<file path="config.mk">
export PLATFORM = ihp-sg13g2
export DESIGN_NAME = multi_strobe_edge_filter
export DESIGN_NICKNAME = d
export VERILOG_FILES = /design/src/rtl/multi_strobe_edge_filter_pkg.sv /design/src/rtl/multi_strobe_edge_filter_ch_filter.sv /design/src/rtl/multi_strobe_edge_filter.sv
export SDC_FILE = /design/constraint.sdc
export NUM_CORES = 1
export LEC_CHECK = 0
export ABC_AREA = 1
export BUFFER_PORTS_ARGS = -buffer_cell sg13g2_buf_1
export CAP_MARGIN = 20
export CORE_UTILIZATION = 42
export DETAILED_ROUTE_END_ITERATION = 16
export GPL_TIMING_DRIVEN = 1
export PLACE_DENSITY_LB_ADDON = 0.3
export SYNTH_ARGS = -nofsm -noshare
export SYNTH_HDL_FRONTEND = slang
export SYNTH_HIERARCHICAL = 1
export SYNTH_SLANG_ARGS = --single-unit
</file>
<file path="constraint.sdc">
create_clock -name sys_clk_i -period 0.8 [get_ports sys_clk_i]
set_clock_uncertainty 0.05 [all_clocks]
set_input_delay 0.08 -clock sys_clk_i [delete_from_list [all_inputs] [get_ports sys_clk_i]]
set_output_delay 0.08 -clock sys_clk_i [all_outputs]
set_load 0.02 [all_outputs]
</file>
<file path="src/rtl/multi_strobe_edge_filter_pkg.sv">
// Shared types for the multi-channel strobe edge filter.
// Event counters are built only when MULTI_STROBE_EDGE_FILTER_EVENT_CNT_EN is defined.
package multi_strobe_edge_filter_pkg;

  typedef enum logic [1:0] {
    EM_OFF  = 2'b00,
    EM_RISE = 2'b01,
    EM_FALL = 2'b10,
    EM_BOTH = 2'b11
  } t_edge_mode;

  localparam int unsigned DEF_NUM_CH             = 4;
  localparam int unsigned DEF_NUM_OF_SYNC_STAGES = 2;
  localparam int unsigned DEF_FILTER_LEN         = 4;
  localparam int unsigned DEF_CNT_W              = 16;

  // Width-independent part of the per-channel register set; the sized
  // fields (sync chain, filter count, event count) depend on parameters.
  typedef struct packed {
    logic level;
    logic rise;
    logic fall;
    logic evt;
  } t_ch_flags;

  localparam t_ch_flags CH_FLAGS_RST = '0;

  function automatic int unsigned fc_width(input int unsigned filter_len);
    return $clog2(filter_len) + 1;
  endfunction

  function automatic logic mode_hit(input t_edge_mode mode, input logic rise,
                                    input logic fall);
    logic hit;
    hit = 1'b0;
    case (mode)
      EM_OFF:  hit = 1'b0;
      EM_RISE: hit = rise;
      EM_FALL: hit = fall;
      EM_BOTH: hit = rise | fall;
      default: hit = 1'b0;
    endcase
    return hit;
  endfunction

endpackage

</file>
<file path="src/rtl/multi_strobe_edge_filter_ch_filter.sv">
// Single channel: synchroniser, stability filter, edge pulses, mode-selected
// event and (with MULTI_STROBE_EDGE_FILTER_EVENT_CNT_EN) a saturating event counter.
module strobe_ch_filter
  import multi_strobe_edge_filter_pkg::*;
#(
  parameter int unsigned NUM_OF_SYNC_STAGES = DEF_NUM_OF_SYNC_STAGES,
  parameter int unsigned FILTER_LEN         = DEF_FILTER_LEN,
  parameter int unsigned CNT_W              = DEF_CNT_W
) (
  input  logic             sys_clk_i,
  input  logic             rstn_i,
  input  logic             strobe_i,
  input  t_edge_mode       mode_i,
  input  logic             cnt_clr_i,
  output logic             level_o,
  output logic             rise_o,
  output logic             fall_o,
  output logic             event_o,
  output logic [CNT_W-1:0] cnt_o
);

  localparam int unsigned     FC_W    = fc_width(FILTER_LEN);
  localparam logic [FC_W-1:0] FC_LAST = FC_W'(FILTER_LEN - 1);

  typedef struct packed {
    logic [NUM_OF_SYNC_STAGES-1:0] sync;
    logic [FC_W-1:0]               fc;
    t_ch_flags                     flags;
`ifdef MULTI_STROBE_EDGE_FILTER_EVENT_CNT_EN
    logic [CNT_W-1:0]              cnt;
`endif
  } t_ch_regs;

  localparam t_ch_regs CH_REGS_RST = '0;

  t_ch_regs regs_q;
  t_ch_regs regs_d;
  logic     sync_s;

  always_comb begin
    regs_d           = regs_q;
    sync_s           = regs_q.sync[NUM_OF_SYNC_STAGES-1];
    regs_d.sync      = {regs_q.sync[NUM_OF_SYNC_STAGES-2:0], strobe_i};
    regs_d.flags.rise = 1'b0;
    regs_d.flags.fall = 1'b0;

    // Level only moves after FILTER_LEN consecutive disagreeing samples;
    // any agreeing sample restarts the qualification.
    if (sync_s == regs_q.flags.level) begin
      regs_d.fc = '0;
    end else if (regs_q.fc == FC_LAST) begin
      regs_d.fc          = '0;
      regs_d.flags.level = sync_s;
      regs_d.flags.rise  = sync_s;
      regs_d.flags.fall  = ~sync_s;
    end else begin
      regs_d.fc = regs_q.fc + FC_W'(1);
    end

    regs_d.flags.evt = mode_hit(mode_i, regs_d.flags.rise, regs_d.flags.fall);

`ifdef MULTI_STROBE_EDGE_FILTER_EVENT_CNT_EN
    // A clear coinciding with an event still counts that event.
    if (regs_d.flags.evt) begin
      if (cnt_clr_i) begin
        regs_d.cnt = CNT_W'(1);
      end else if (!(&regs_q.cnt)) begin
        regs_d.cnt = regs_q.cnt + CNT_W'(1);
      end
    end else if (cnt_clr_i) begin
      regs_d.cnt = '0;
    end
`endif
  end

  always_ff @(posedge sys_clk_i or posedge rstn_i) begin
    if (rstn_i) begin
      regs_q <= CH_REGS_RST;
    end else begin
      regs_q <= regs_d;
    end
  end

  assign level_o = regs_q.flags.level;
  assign rise_o  = regs_q.flags.rise;
  assign fall_o  = regs_q.flags.fall;
  assign event_o = regs_q.flags.evt;

`ifdef MULTI_STROBE_EDGE_FILTER_EVENT_CNT_EN
  assign cnt_o = regs_q.cnt;
`else
  logic unused_cnt_clr;
  assign unused_cnt_clr = cnt_clr_i;
  assign cnt_o          = '0;
`endif

endmodule

</file>
<file path="src/rtl/multi_strobe_edge_filter.sv">
// Multi-channel strobe conditioner: NUM_CH independent filter channels.
// Per-channel event counters are enabled by MULTI_STROBE_EDGE_FILTER_EVENT_CNT_EN.
module multi_strobe_edge_filter
  import multi_strobe_edge_filter_pkg::*;
#(
  parameter int unsigned NUM_CH             = DEF_NUM_CH,
  parameter int unsigned NUM_OF_SYNC_STAGES = DEF_NUM_OF_SYNC_STAGES,
  parameter int unsigned FILTER_LEN         = DEF_FILTER_LEN,
  parameter int unsigned CNT_W              = DEF_CNT_W
) (
  input  logic                    sys_clk_i,
  input  logic                    rstn_i,
  input  logic [NUM_CH-1:0]       strobe_i,
  input  logic [2*NUM_CH-1:0]     mode_i,
  input  logic [NUM_CH-1:0]       cnt_clr_i,
  output logic [NUM_CH-1:0]       level_o,
  output logic [NUM_CH-1:0]       rise_o,
  output logic [NUM_CH-1:0]       fall_o,
  output logic [NUM_CH-1:0]       event_o,
  output logic [NUM_CH*CNT_W-1:0] cnt_o
);

  for (genvar n = 0; n < NUM_CH; n++) begin : g_ch
    strobe_ch_filter #(
      .NUM_OF_SYNC_STAGES (NUM_OF_SYNC_STAGES),
      .FILTER_LEN         (FILTER_LEN),
      .CNT_W              (CNT_W)
    ) u_ch (
      .sys_clk_i (sys_clk_i),
      .rstn_i    (rstn_i),
      .strobe_i  (strobe_i[n]),
      .mode_i    (t_edge_mode'(mode_i[2*n +: 2])),
      .cnt_clr_i (cnt_clr_i[n]),
      .level_o   (level_o[n]),
      .rise_o    (rise_o[n]),
      .fall_o    (fall_o[n]),
      .event_o   (event_o[n]),
      .cnt_o     (cnt_o[CNT_W*n +: CNT_W])
    );
  end

endmodule

</file>
Yosys cells after proc, flatten, opt, wreduce, memory -nomap -nowiden
Cells that the tools add are included.

Register bits after elaboration: 36. Input port bits: 18. Output and inout port bits: 80.

$add $sub $neg: 4. Equality and inequality tests: 20. Muxes and demuxes: 20. Bitwise logic cells: 12. Reduce and logical (&&, ||, !) cells: 8.

Operators by type and width (count): 3-bit two-way mux (8); 2-bit equality test (second input constant) (8); 2-bit two-way mux (8); 1-bit one-hot mux with 4 select lines (4); 3-bit by 1-bit adder with 3-bit output (second input constant) (4); 3-bit by 2-bit equality test with 1-bit output (second input constant) (4); 2-bit by 1-bit equality test with 1-bit output (second input constant) (4); 2-bit zero test (4); 1-bit NOT (8); 2-bit AND reduction (4); 1-bit equality test (4); 1-bit OR (4).

Depth between registers and ports, before layout
Gate-level depths: netlist of run 1.

Depth in word-level cells: 5. Gate-level depth with buffers: 5. Gate-level depth less buffers: 5.

Modules after synthesis
Netlist of run 1, hierarchy kept.

Modules (own cells, without submodules): strobe_ch_filter (instances 4, cells each 47, area an instance 751.2 um^2).

Least setup slack after synthesis of run 1
OpenSTA, ideal clock, no wires.

Path kind: register -> register. From: register g_ch[0].u_ch.regs_q (netlist bit g_ch[0].u_ch/level_o). To: register g_ch[0].u_ch.regs_q (netlist bit g_ch[0].u_ch/level_o). Setup time: 120 ps. Arrival time: 555 ps. Data required time: 630 ps. Slack: 75 ps. Stages on the path, launching flop included: 5. Period minus slack after synthesis: 725 ps. Cells stage by stage: dfrbpq_1 -> nor2b_2 -> nand2_2 -> nand2_2 -> nand2_1.

Cells in the longest elaborated chain, start to end: 3.

Ends and longest elaborated chain: start, declared (line multi_strobe_edge_filter_ch_filter.sv:36) `t_ch_regs regs_q;`; start signal, assigned (line multi_strobe_edge_filter_ch_filter.sv:80) `regs_q <= regs_d;`; 1-bit equality test (line multi_strobe_edge_filter_ch_filter.sv:49) `if (sync_s == regs_q.flags.level) begin`; 1-bit NOT (no source line); 2-bit AND reduction (no source line).

No other way between the ends. A chain may end at the register's enable or synchronous reset.

Final worst setup path of run 1
From: register g_ch[1].u_ch.regs_q (netlist bit g_ch[1].u_ch/level_o). To: output port level_o[1].

RTL lines: start, declared (line multi_strobe_edge_filter_ch_filter.sv:36); start signal, assigned (line multi_strobe_edge_filter_ch_filter.sv:80); end, declared (line multi_strobe_edge_filter.sv:16) `output logic [NUM_CH-1:0] level_o,`.

No word-level cell between the ends.

==> results.txt, run 1 <==
status = finished, final reports clean
Metal3 Routed Length = 2280 um
vias post-DR = 980
port bufs = 29
Crit-path slowest cell = dfrbpq_1
max-fanout violation count = 0
worst hold path type = in2async
pwr dens = 1330 mW/mm^2
crit path buf inv count = 1
Die X-Extent = 120 um
Antenna Cells = 0
fin nets = 259
Worst EP required = 0.67 ns
vias per inst = 4.03
Starting Density = 0.430
CP Class = reg2out
slew margin rel. = 0.942
Tcrit/Tclk final = 0.911
first-pass GRT wire length = 7360 um
# clock sinks = 36
Worst Tran Pin Value = 0.146 ns
fin. max-slew vios = 0
Worst-Skew Late Latency = 0.22 ns
Die ar. = 0.0143 mm^2
setup TNS = 0 ns
grt ovf = 0
final antenna-violating net count = 0
leakage power figure = 0.227 uW
RR Endpoint = g_ch[2].u_ch/level_o$_DFFE_PP0P_
routability congestion estimate = 0.547
unique cell type count in the Yosys netlist = 12
register area share after synthesis = 0.587
Max-cap violations = 0
CP arrival = 0.60 ns
DRT Wirelength = 4880 um
Avg Inst Size Synth = 16.0 um^2
final worst slack = 0.0711 ns
Final setup viols = 0
Chip Height = 120 um
Root Buffer = buf_4
r2r startpoint = g_ch[2].u_ch/level_o$_DFFE_PP0P_
Final min period = 0.729 ns
largest net degree at the start of global routing = 9
wire per inst = 20.1 um
Max clock buf depth = 2
final hold violation count = 0
Reg2Reg Depth = 4
CTS tree = done
maximum clock rate = 1.37 GHz
Post-CTS Setup Inserts = 0
#FFs+latches synth = 36
max incr delay on CP = 0.23 ns
clock slew at reported path FFs = 0.04 ns
Syn. warnings = 7
Mapped Area = 0.00300 mm^2
Worst setup startpoint = g_ch[1].u_ch/level_o$_DFFE_PP0P_
Metal4 wire length = 0 um
commonest cells in the netlist = 64 x buf_1, 36 x dfrbpq_1, 16 x inv_1
crit path to = level_o[1]
Setup WS pre-CTS = 0.0741 ns
DR pass1 iterations = 4
CTS resizes = 0
maximum fanout along the worst path = 4
# IOs = 98
total number of placement rows = 22
DRT iter0 DRCs = 34
RSZ-0062 raised after global routing = no
Mapped Cells = 188
HPWL after DPL = 3800 um
Syn-to-layout area delta = 19.0%
drt drc = 0
Peak VDD IR = 0.00772 V
CP delay by family, top = flip-flops
Setup crit end kind = primary output
synth top area cells = dfrbpq_1 59%, buf_1 15%, nor2b_2 5.1%
most common flop cell mapped by yosys = dfrbpq_1
Metal2 WL = 2600 um
critical path depth = 1
fraction of layout cells with a size suffix above 1 = 0.181
htree depth = 3
vias in the first global route = 1125
core area = 0.00699 mm^2
count leader, synth = buf_1
setup slack, reg-to-reg = 0.08 ns
crit-path cells = buf_1
Tapcells = 0
GRT Total Usage = 0.0495
crit start category = flip-flop
antenna violations before repair = 0
Num CTS Buffers = 9
area leader, netlist = dfrbpq_1
Yosys top cell area share = 0.587
## worst min-delay path by stage
stage                 from  depth (start not counted)                                to
2_1_floorplan  strobe_i[0]                          0  g_ch[0].u_ch/regs_d[8]$_DFF_PP0_
5_1_grt             rstn_i                          2     g_ch[3].u_ch/fall_o$_DFF_PP0_
4_1_cts             rstn_i                          2     g_ch[3].u_ch/fall_o$_DFF_PP0_
3_5_place_dp   strobe_i[1]                          1  g_ch[1].u_ch/regs_d[8]$_DFF_PP0_
6_report            rstn_i                          2     g_ch[2].u_ch/rise_o$_DFF_PP0_
3_3_place_gp   strobe_i[0]                          1  g_ch[0].u_ch/regs_d[8]$_DFF_PP0_
## final cells by class
cell class                 count  area, um^2
clock inverter                 4        21.8
sequential                    36        1760
fill                         415        3410
multi-input combinational     64         617
timing repair buffer          46         448
tie                           64         464
inverter                      20         131
clock buffer                   9         131
## repair_timing
item,CTS,global route
hold endpoints to repair,8,0
hold buffers,12,0
setup endpoints to repair,0,0
## routing by layer
| metal | global-route usage | up-vias | share of wire |
|---|---|---|---|
| Metal1 | - | 578 | - |
| Metal2 | 0.121 | 402 | 0.53 |
| Metal3 | 0.0813 | 0 | 0.47 |
| Metal4 | 0 | 0 | 0 |
| Metal5 | 0 | - | 0 |
## cell usage in the layout, fill, tap and decap left out, drive strengths merged
master / n
nor2: 12
nand2: 24
nor3: 8
inv: 24
tielo: 64
dfrbpq: 36
dlygate4sd3: 12
buf: 43
nand3: 8
nor2b: 12
## stage by stage
stage	hold WS (ns)	cells	util	cell area, um^2	total power, uW
6_report	0.0604	243	0.512	3580	4760
5_1_grt	0.0528	243	0.512	3580	5010
4_1_cts	0.0569	243	0.512	3580	4800
3_5_place_dp	0.114	218	0.462	3230	3920
3_3_place_gp	0.116	218	0.462	3230	3900
2_1_floorplan	0.0622	248	-	3440	3770
## cells by family after synthesis
group,count (synthesis),synth area share
buffers and inverters,84,0.198
AND/OR/NAND/NOR,64,0.205
other,4,0.00966
flip-flops,36,0.587
## registers in the layout, indices dropped and copies added (netlist names)
name,cells
g_ch.u_ch/fall_o,4
g_ch.u_ch/level_o,4
g_ch.u_ch/rise_o,4
g_ch.u_ch/regs_q,16
g_ch.u_ch/event_o,4
g_ch.u_ch/regs_d,4
## report_power, final
part / total (uW) / internal, uW / switching, uW
sequential: 3080 / 2910 / 169
clock: 836 / 427 / 409
combinational: 840 / 314 / 526
Power figures use the tool's default switching activity.
==> run 2: changes to the inputs <==
--- a/config.mk
+++ b/config.mk
@@ -8,10 +8,13 @@
 export ABC_AREA = 1
 export BUFFER_PORTS_ARGS = -buffer_cell sg13g2_buf_1
 export CAP_MARGIN = 20
-export CORE_UTILIZATION = 42
+export CELL_PAD_IN_SITES_DETAIL_PLACEMENT = 0
+export CELL_PAD_IN_SITES_GLOBAL_PLACEMENT = 1
+export CORE_ASPECT_RATIO = 0.6
+export CORE_UTILIZATION = 31
 export DETAILED_ROUTE_END_ITERATION = 16
 export GPL_TIMING_DRIVEN = 1
-export PLACE_DENSITY_LB_ADDON = 0.3
+export PLACE_DENSITY_LB_ADDON = 0.1
 export SYNTH_ARGS = -nofsm -noshare
 export SYNTH_HDL_FRONTEND = slang
 export SYNTH_HIERARCHICAL = 1
==> run 2 against run 1 <==
Net effect:
- cell count down 0.41%
- critical path depth rose by 2
- register-to-register slack about the same
- sequential cell count did not move
- sequential power about the same
- highest routed layer is now Metal4
==> results.txt, run 2 (same netlist as run 1, synthesis figures left out) <==
status = finished, final reports clean (unchanged)
Chip Height = 111 um (was 120 um)
Worst-Skew Late Latency = 0.22 ns (about the same)
# IOs = 98 (unchanged)
Tapcells = 0 (unchanged)
fin. max-slew vios = 0 (unchanged)
Setup WS pre-CTS = 0.0729 ns (was 0.0741 ns)
vias per inst = 4.04 (was 4.03)
final antenna-violating net count = 0 (unchanged)
leakage power figure = 0.361 uW (was 0.227 uW)
routability congestion estimate = 0.519 (was 0.547)
fraction of layout cells with a size suffix above 1 = 0.190 (was 0.181)
Die ar. = 0.0180 mm^2 (was 0.0143 mm^2)
Max-cap violations = 0 (unchanged)
Tot Pwr = 4780 uW (was 4760 uW)
HPWL after DPL = 4180 um (was 3800 um)
crit-path cells = nor2b_2 -> nor2_2 -> nor3_1 (was buf_1)
maximum fanout along the worst path = 4 (unchanged)
drt drc = 0 (unchanged)
max incr delay on CP = 0.23 ns (about the same)
vias in the first global route = 1186 (was 1125)
slew margin rel. = 0.953 (was 0.942)
most common cell after layout, fill and taps aside = tielo (unchanged)
Final min period = 0.734 ns (was 0.729 ns)
# clock sinks = 36 (unchanged)
Tcrit/Tclk final = 0.918 (was 0.911)
Starting Density = 0.330 (was 0.430)
max FFs per register = 16 (unchanged)
CTS tree = done (unchanged)
antenna violations before repair = 0 (unchanged)
port bufs = 29 (unchanged)
CP Class = reg2reg (was reg2out)
Global Route Metal2 Usage = 0.0957 (was 0.121)
Num CTS Buffers = 9 (unchanged)
wire per inst = 20.9 um (was 20.1 um)
final hold violation count = 0 (unchanged)
Worst Tran Pin Value = 0.117 ns (was 0.146 ns)
setup TNS = 0 ns (unchanged)
worst hold path type = in2async (unchanged)
DRT Wirelength = 5070 um (was 4880 um)
most frequent cells in the layout = 64 x tielo, 35 x dfrbpq_1, 29 x buf_1 (was 64 x tielo, 36 x dfrbpq_1, 31 x buf_1)
Antenna Cells = 0 (unchanged)
grt ovf = 0 (unchanged)
Root Buffer = buf_4 (unchanged)
GRT Total Usage = 0.0394 (was 0.0495)
Biggest register = g_ch.u_ch/regs_q (unchanged)
DRT iter0 DRCs = 29 (was 34)
vias post-DR = 977 (was 980)
Metal3 usage = 0.0653 (was 0.0813)
crit start category = flip-flop (unchanged)
Max clock buf depth = 2 (unchanged)
GRT Metal4 Usage = 0 (unchanged)
htree depth = 3 (unchanged)
CP arrival = 0.77 ns (was 0.60 ns)
clock slew at reported path FFs = 0.04 ns (about the same)
Syn-to-layout area delta = 18.9% (was 19.0%)
final worst slack = 0.0659 ns (was 0.0711 ns)
RSZ-0062 raised after global routing = no (unchanged)
Final setup viols = 0 (unchanged)
max-fanout violation count = 0 (unchanged)
first-pass GRT wire length = 7660 um (was 7360 um)
GRT busiest layer = Metal2 (unchanged)
maximum clock rate = 1.36 GHz (was 1.37 GHz)
core area = 0.00910 mm^2 (was 0.00699 mm^2)
pwr dens = 1340 mW/mm^2 (was 1330 mW/mm^2)
total number of placement rows = 19 (was 22)
Worst EP required = 0.83 ns (was 0.67 ns)
fin nets = 258 (was 259)
Setup crit end kind = flip-flop (was primary output)
largest net degree at the start of global routing = 9 (unchanged)
DR pass1 iterations = 4 (unchanged)
Crit-path slowest cell = dfrbpq_1 (unchanged)
Peak VDD IR = 0.0166 V (was 0.00772 V)
Die X-Extent = 162 um (was 120 um)
run 2: cell types whose count changed in the layout (fill, tap and decap cells not counted), sizes merged:
cell / change
buf: -1
run 2: worst max-delay path, delay by kind of cell (launching register included):
family	cells	cell delay, ns
simple gates	3	0.32
flops	1	0.23
run 2: per-layer routing:
metal | wire (um) | share of wire | up-vias
Metal4 | 26 | 0.0051 | 0
Metal2 | 2730 | 0.54 | 404
Metal5 | 0 | 0 | -
Metal3 | 2310 | 0.46 | 3
Metal1 | - | - | 570
run 2: stage by stage:
stage                     utilization  cells  area, um^2  hold WS [ns]
after floorplan                     -    248        3440        0.0622
after global placement          0.354    217        3220         0.115
after detailed placement        0.354    217        3220         0.114
after CTS                       0.392    242        3570        0.0631
after global routing            0.393    242        3570        0.0630
final                           0.393    242        3570        0.0689
run 2: what timing repair did:
action                                  4_1_cts  5_1_grt
setup buffers                                 0        0
hold buffers                                 12        0
gates resized for setup                       0        1
endpoints found under the hold margin         8        0
endpoints found under the setup margin        0        1
run 2: cell type report:
type                    instances  area, um^2
tie cells                      64         464
inverters                      20         131
repair buffers                 45         443
multi-input cells              64         617
flip-flops and latches         36        1770
clock inverters                 4        21.8
fillers                       572        5530
clock buffers                   9         131
run 2: worst paths after layout:
path	to	from	cells past startpoint	slack, ns
min in group sys_clk_i	g_ch[2].u_ch/regs_q[8]$_DFF_PP0_	g_ch[2].u_ch/regs_d[8]$_DFF_PP0_	0	0.15
max reg2reg	g_ch[2].u_ch/regs_q[6]$_DFF_PP0_	g_ch[2].u_ch/level_o$_DFFE_PP0P_	3	0.07
min	g_ch[1].u_ch/regs_d[8]$_DFF_PP0_	rstn_i	2	0.07
max in group asynchronous	g_ch[2].u_ch/fall_o$_DFF_PP0_	rstn_i	3	0.44
min reg2reg	g_ch[2].u_ch/regs_q[8]$_DFF_PP0_	g_ch[2].u_ch/regs_d[8]$_DFF_PP0_	0	0.15
max	g_ch[2].u_ch/regs_q[6]$_DFF_PP0_	g_ch[2].u_ch/level_o$_DFFE_PP0P_	3	0.07
run 2: power breakdown:
| group | total, uW | internal (uW) | switching (uW) |
|---|---|---|---|
| Sequential | 3090 | 2920 | 176 |
| Combinational | 858 | 315 | 543 |
| Clock | 825 | 426 | 399 |
| Total | 4780 | 3660 | 1120 |
==> run 3: changes to the inputs <==
--- a/config.mk
+++ b/config.mk
@@ -14,7 +14,7 @@
 export CORE_UTILIZATION = 31
 export DETAILED_ROUTE_END_ITERATION = 16
 export GPL_TIMING_DRIVEN = 1
-export PLACE_DENSITY_LB_ADDON = 0.1
+export PLACE_DENSITY_LB_ADDON = 0.08
 export SYNTH_ARGS = -nofsm -noshare
 export SYNTH_HDL_FRONTEND = slang
 export SYNTH_HIERARCHICAL = 1
==> run 3 against run 2 <==
Net effect:
- combinational power down 0.6%
- non-clock buffer count unchanged
- total power about the same
- sequential power about the same
- routed wire length up 0.32%
- worst setup slack improved by 0.012 ns
- critical path type is now reg2out
- largest cell class unchanged
- largest power group unchanged
==> results.txt, run 3 (same netlist as run 1, synthesis figures left out) <==
final hold violation count = 0 (unchanged)
Worst Tran Pin Value = 0.117 ns (about the same)
clock slew at reported path FFs = 0.04 ns (about the same)
grt ovf = 0 (unchanged)
crit-path cells = buf_1 (was nor2b_2 -> nor2_2 -> nor3_1)
design area = 0.00357 mm^2 (unchanged)
most common cell after layout, fill and taps aside = tielo (unchanged)
DRT Wirelength = 5080 um (was 5070 um)
port bufs = 29 (unchanged)
Antenna Cells = 0 (unchanged)
maximum fanout along the worst path = 4 (unchanged)
# IOs = 98 (unchanged)
leakage power figure = 0.362 uW (was 0.361 uW)
# fillers = 562 (was 572)
Setup crit end kind = primary output (was flip-flop)
Tapcells = 0 (unchanged)
drt drc = 0 (unchanged)
max-fanout violation count = 0 (unchanged)
Crit-path slowest cell = dfrbpq_1 (unchanged)
cell area after placement = 0.00322 mm^2 (unchanged)
sequential cell area = 0.00177 mm^2 (unchanged)
largest net degree at the start of global routing = 9 (unchanged)
Final min period = 0.722 ns (was 0.734 ns)
Die ar. = 0.0180 mm^2 (unchanged)
Final setup viols = 0 (unchanged)
Max-cap violations = 0 (unchanged)
# clock sinks = 36 (unchanged)
status = finished, final reports clean (unchanged)
CP delay by family, top = flip-flops (was simple AND/OR/NAND/NOR gates)
pwr dens = 1340 mW/mm^2 (about the same)
Starting Density = 0.330 (unchanged)
max incr delay on CP = 0.22 ns (was 0.23 ns)
fin nets = 258 (unchanged)
antenna violations before repair = 0 (unchanged)
setup slack, reg-to-reg = 0.08 ns (was 0.07 ns)
GRT busiest layer = Metal2 (unchanged)
Global Route Metal2 Usage = 0.0932 (was 0.0957)
crit path buf inv count = 1 (was 0)
GRT Metal4 Usage = 0 (unchanged)
core area = 0.00910 mm^2 (unchanged)
crit start category = flip-flop (unchanged)
Syn-to-layout area delta = 18.9% (unchanged)
first-pass GRT wire length = 7540 um (was 7660 um)
wire per inst = 21.0 um (was 20.9 um)
Max clock buf depth = 2 (unchanged)
worst hold path type = in2async (unchanged)
fin. max-slew vios = 0 (unchanged)
final antenna-violating net count = 0 (unchanged)
vias in the first global route = 1152 (was 1186)
Die X-Extent = 162 um (unchanged)
DR pass1 iterations = 3 (was 4)
Tot Pwr = 4780 uW (about the same)
multi-input logic area = 617 um^2 (unchanged)
htree depth = 3 (unchanged)
GRT Total Usage = 0.0395 (was 0.0394)
RSZ-0062 raised after global routing = no (unchanged)
slew margin rel. = 0.953 (about the same)
vias per inst = 4.07 (was 4.04)
Peak VDD IR = 0.0110 V (was 0.0166 V)
total number of placement rows = 19 (unchanged)
Root Buffer = buf_4 (unchanged)
HPWL after DPL = 4190 um (was 4180 um)
Biggest register = g_ch.u_ch/regs_q (unchanged)
Tcrit/Tclk final = 0.903 (was 0.918)
Post-CTS Setup Inserts = 0 (unchanged)
setup TNS = 0 ns (unchanged)
Worst EP required = 0.67 ns (was 0.83 ns)
maximum clock rate = 1.38 GHz (was 1.36 GHz)
CTS tree = done (unchanged)
DRT iter0 DRCs = 28 (was 29)
CP arrival = 0.59 ns (was 0.77 ns)
Metal3 usage = 0.0676 (was 0.0653)
Num CTS Buffers = 9 (unchanged)
CP Class = reg2out (was reg2reg)
most frequent cells in the layout = 64 x tielo, 35 x dfrbpq_1, 29 x buf_1 (unchanged)
vias post-DR = 985 (was 977)
fraction of layout cells with a size suffix above 1 = 0.190 (unchanged)
routability congestion estimate = 0.518 (was 0.519)
Worst-Skew Late Latency = 0.22 ns (about the same)
max FFs per register = 16 (unchanged)
Chip Height = 111 um (unchanged)
[run 3: path summary, 6_finish.rpt]
path                                                       start                                to  cells after the start
worst max-delay path            g_ch[1].u_ch/level_o$_DFFE_PP0P_                        level_o[1]                      1
worst min-delay path                                      rstn_i  g_ch[2].u_ch/regs_d[8]$_DFF_PP0_                      2
worst max register to register  g_ch[3].u_ch/level_o$_DFFE_PP0P_  g_ch[3].u_ch/regs_q[5]$_DFF_PP0_                      3
worst min register to register  g_ch[1].u_ch/regs_d[8]$_DFF_PP0_  g_ch[1].u_ch/regs_q[8]$_DFF_PP0_                      0
max in group asynchronous                                 rstn_i     g_ch[0].u_ch/fall_o$_DFF_PP0_                      3
min in group sys_clk_i          g_ch[1].u_ch/regs_d[8]$_DFF_PP0_  g_ch[1].u_ch/regs_q[8]$_DFF_PP0_                      0
[run 3: timing repair]
item / CTS / global route
endpoints found under the setup margin: 0 / 1
hold buffers: 12 / 0
gates resized for setup: 0 / 1
hold endpoints to repair: 8 / 0
[run 3: metal layers]
metal   wire length (um)  up-vias
Metal5                 0        -
Metal4                 7        0
Metal3              2320        4
Metal2              2760      407
Metal1                 -      574
[run 3: where the power goes]
| part | switching [uW] | total [uW] | internal [uW] |
|---|---|---|---|
| sequential | 173 | 3090 | 2920 |
| combinational | 539 | 853 | 315 |
| clock | 408 | 835 | 426 |
| total | 1120 | 4780 | 3660 |
[run 3: final cells by class]
cell class	count	area share
clock inverters	4	0.00609
multi-input cells	64	0.173
tie cells	64	0.130
flip-flops and latches	36	0.494
inverters	20	0.0366
repair buffers	45	0.124
clock buffers	9	0.0366
[run 3: stage by stage]
step	hold slack [ns]	instances	utilization	setup slack, ns
2_1_floorplan	0.0622	248	-	0.0750
3_3_place_gp	0.115	217	0.354	0.104
3_5_place_dp	0.115	217	0.354	0.0639
4_1_cts	0.0614	242	0.392	0.0440
5_1_grt	0.0553	242	0.393	0.00199
6_report	0.0660	242	0.393	0.0779
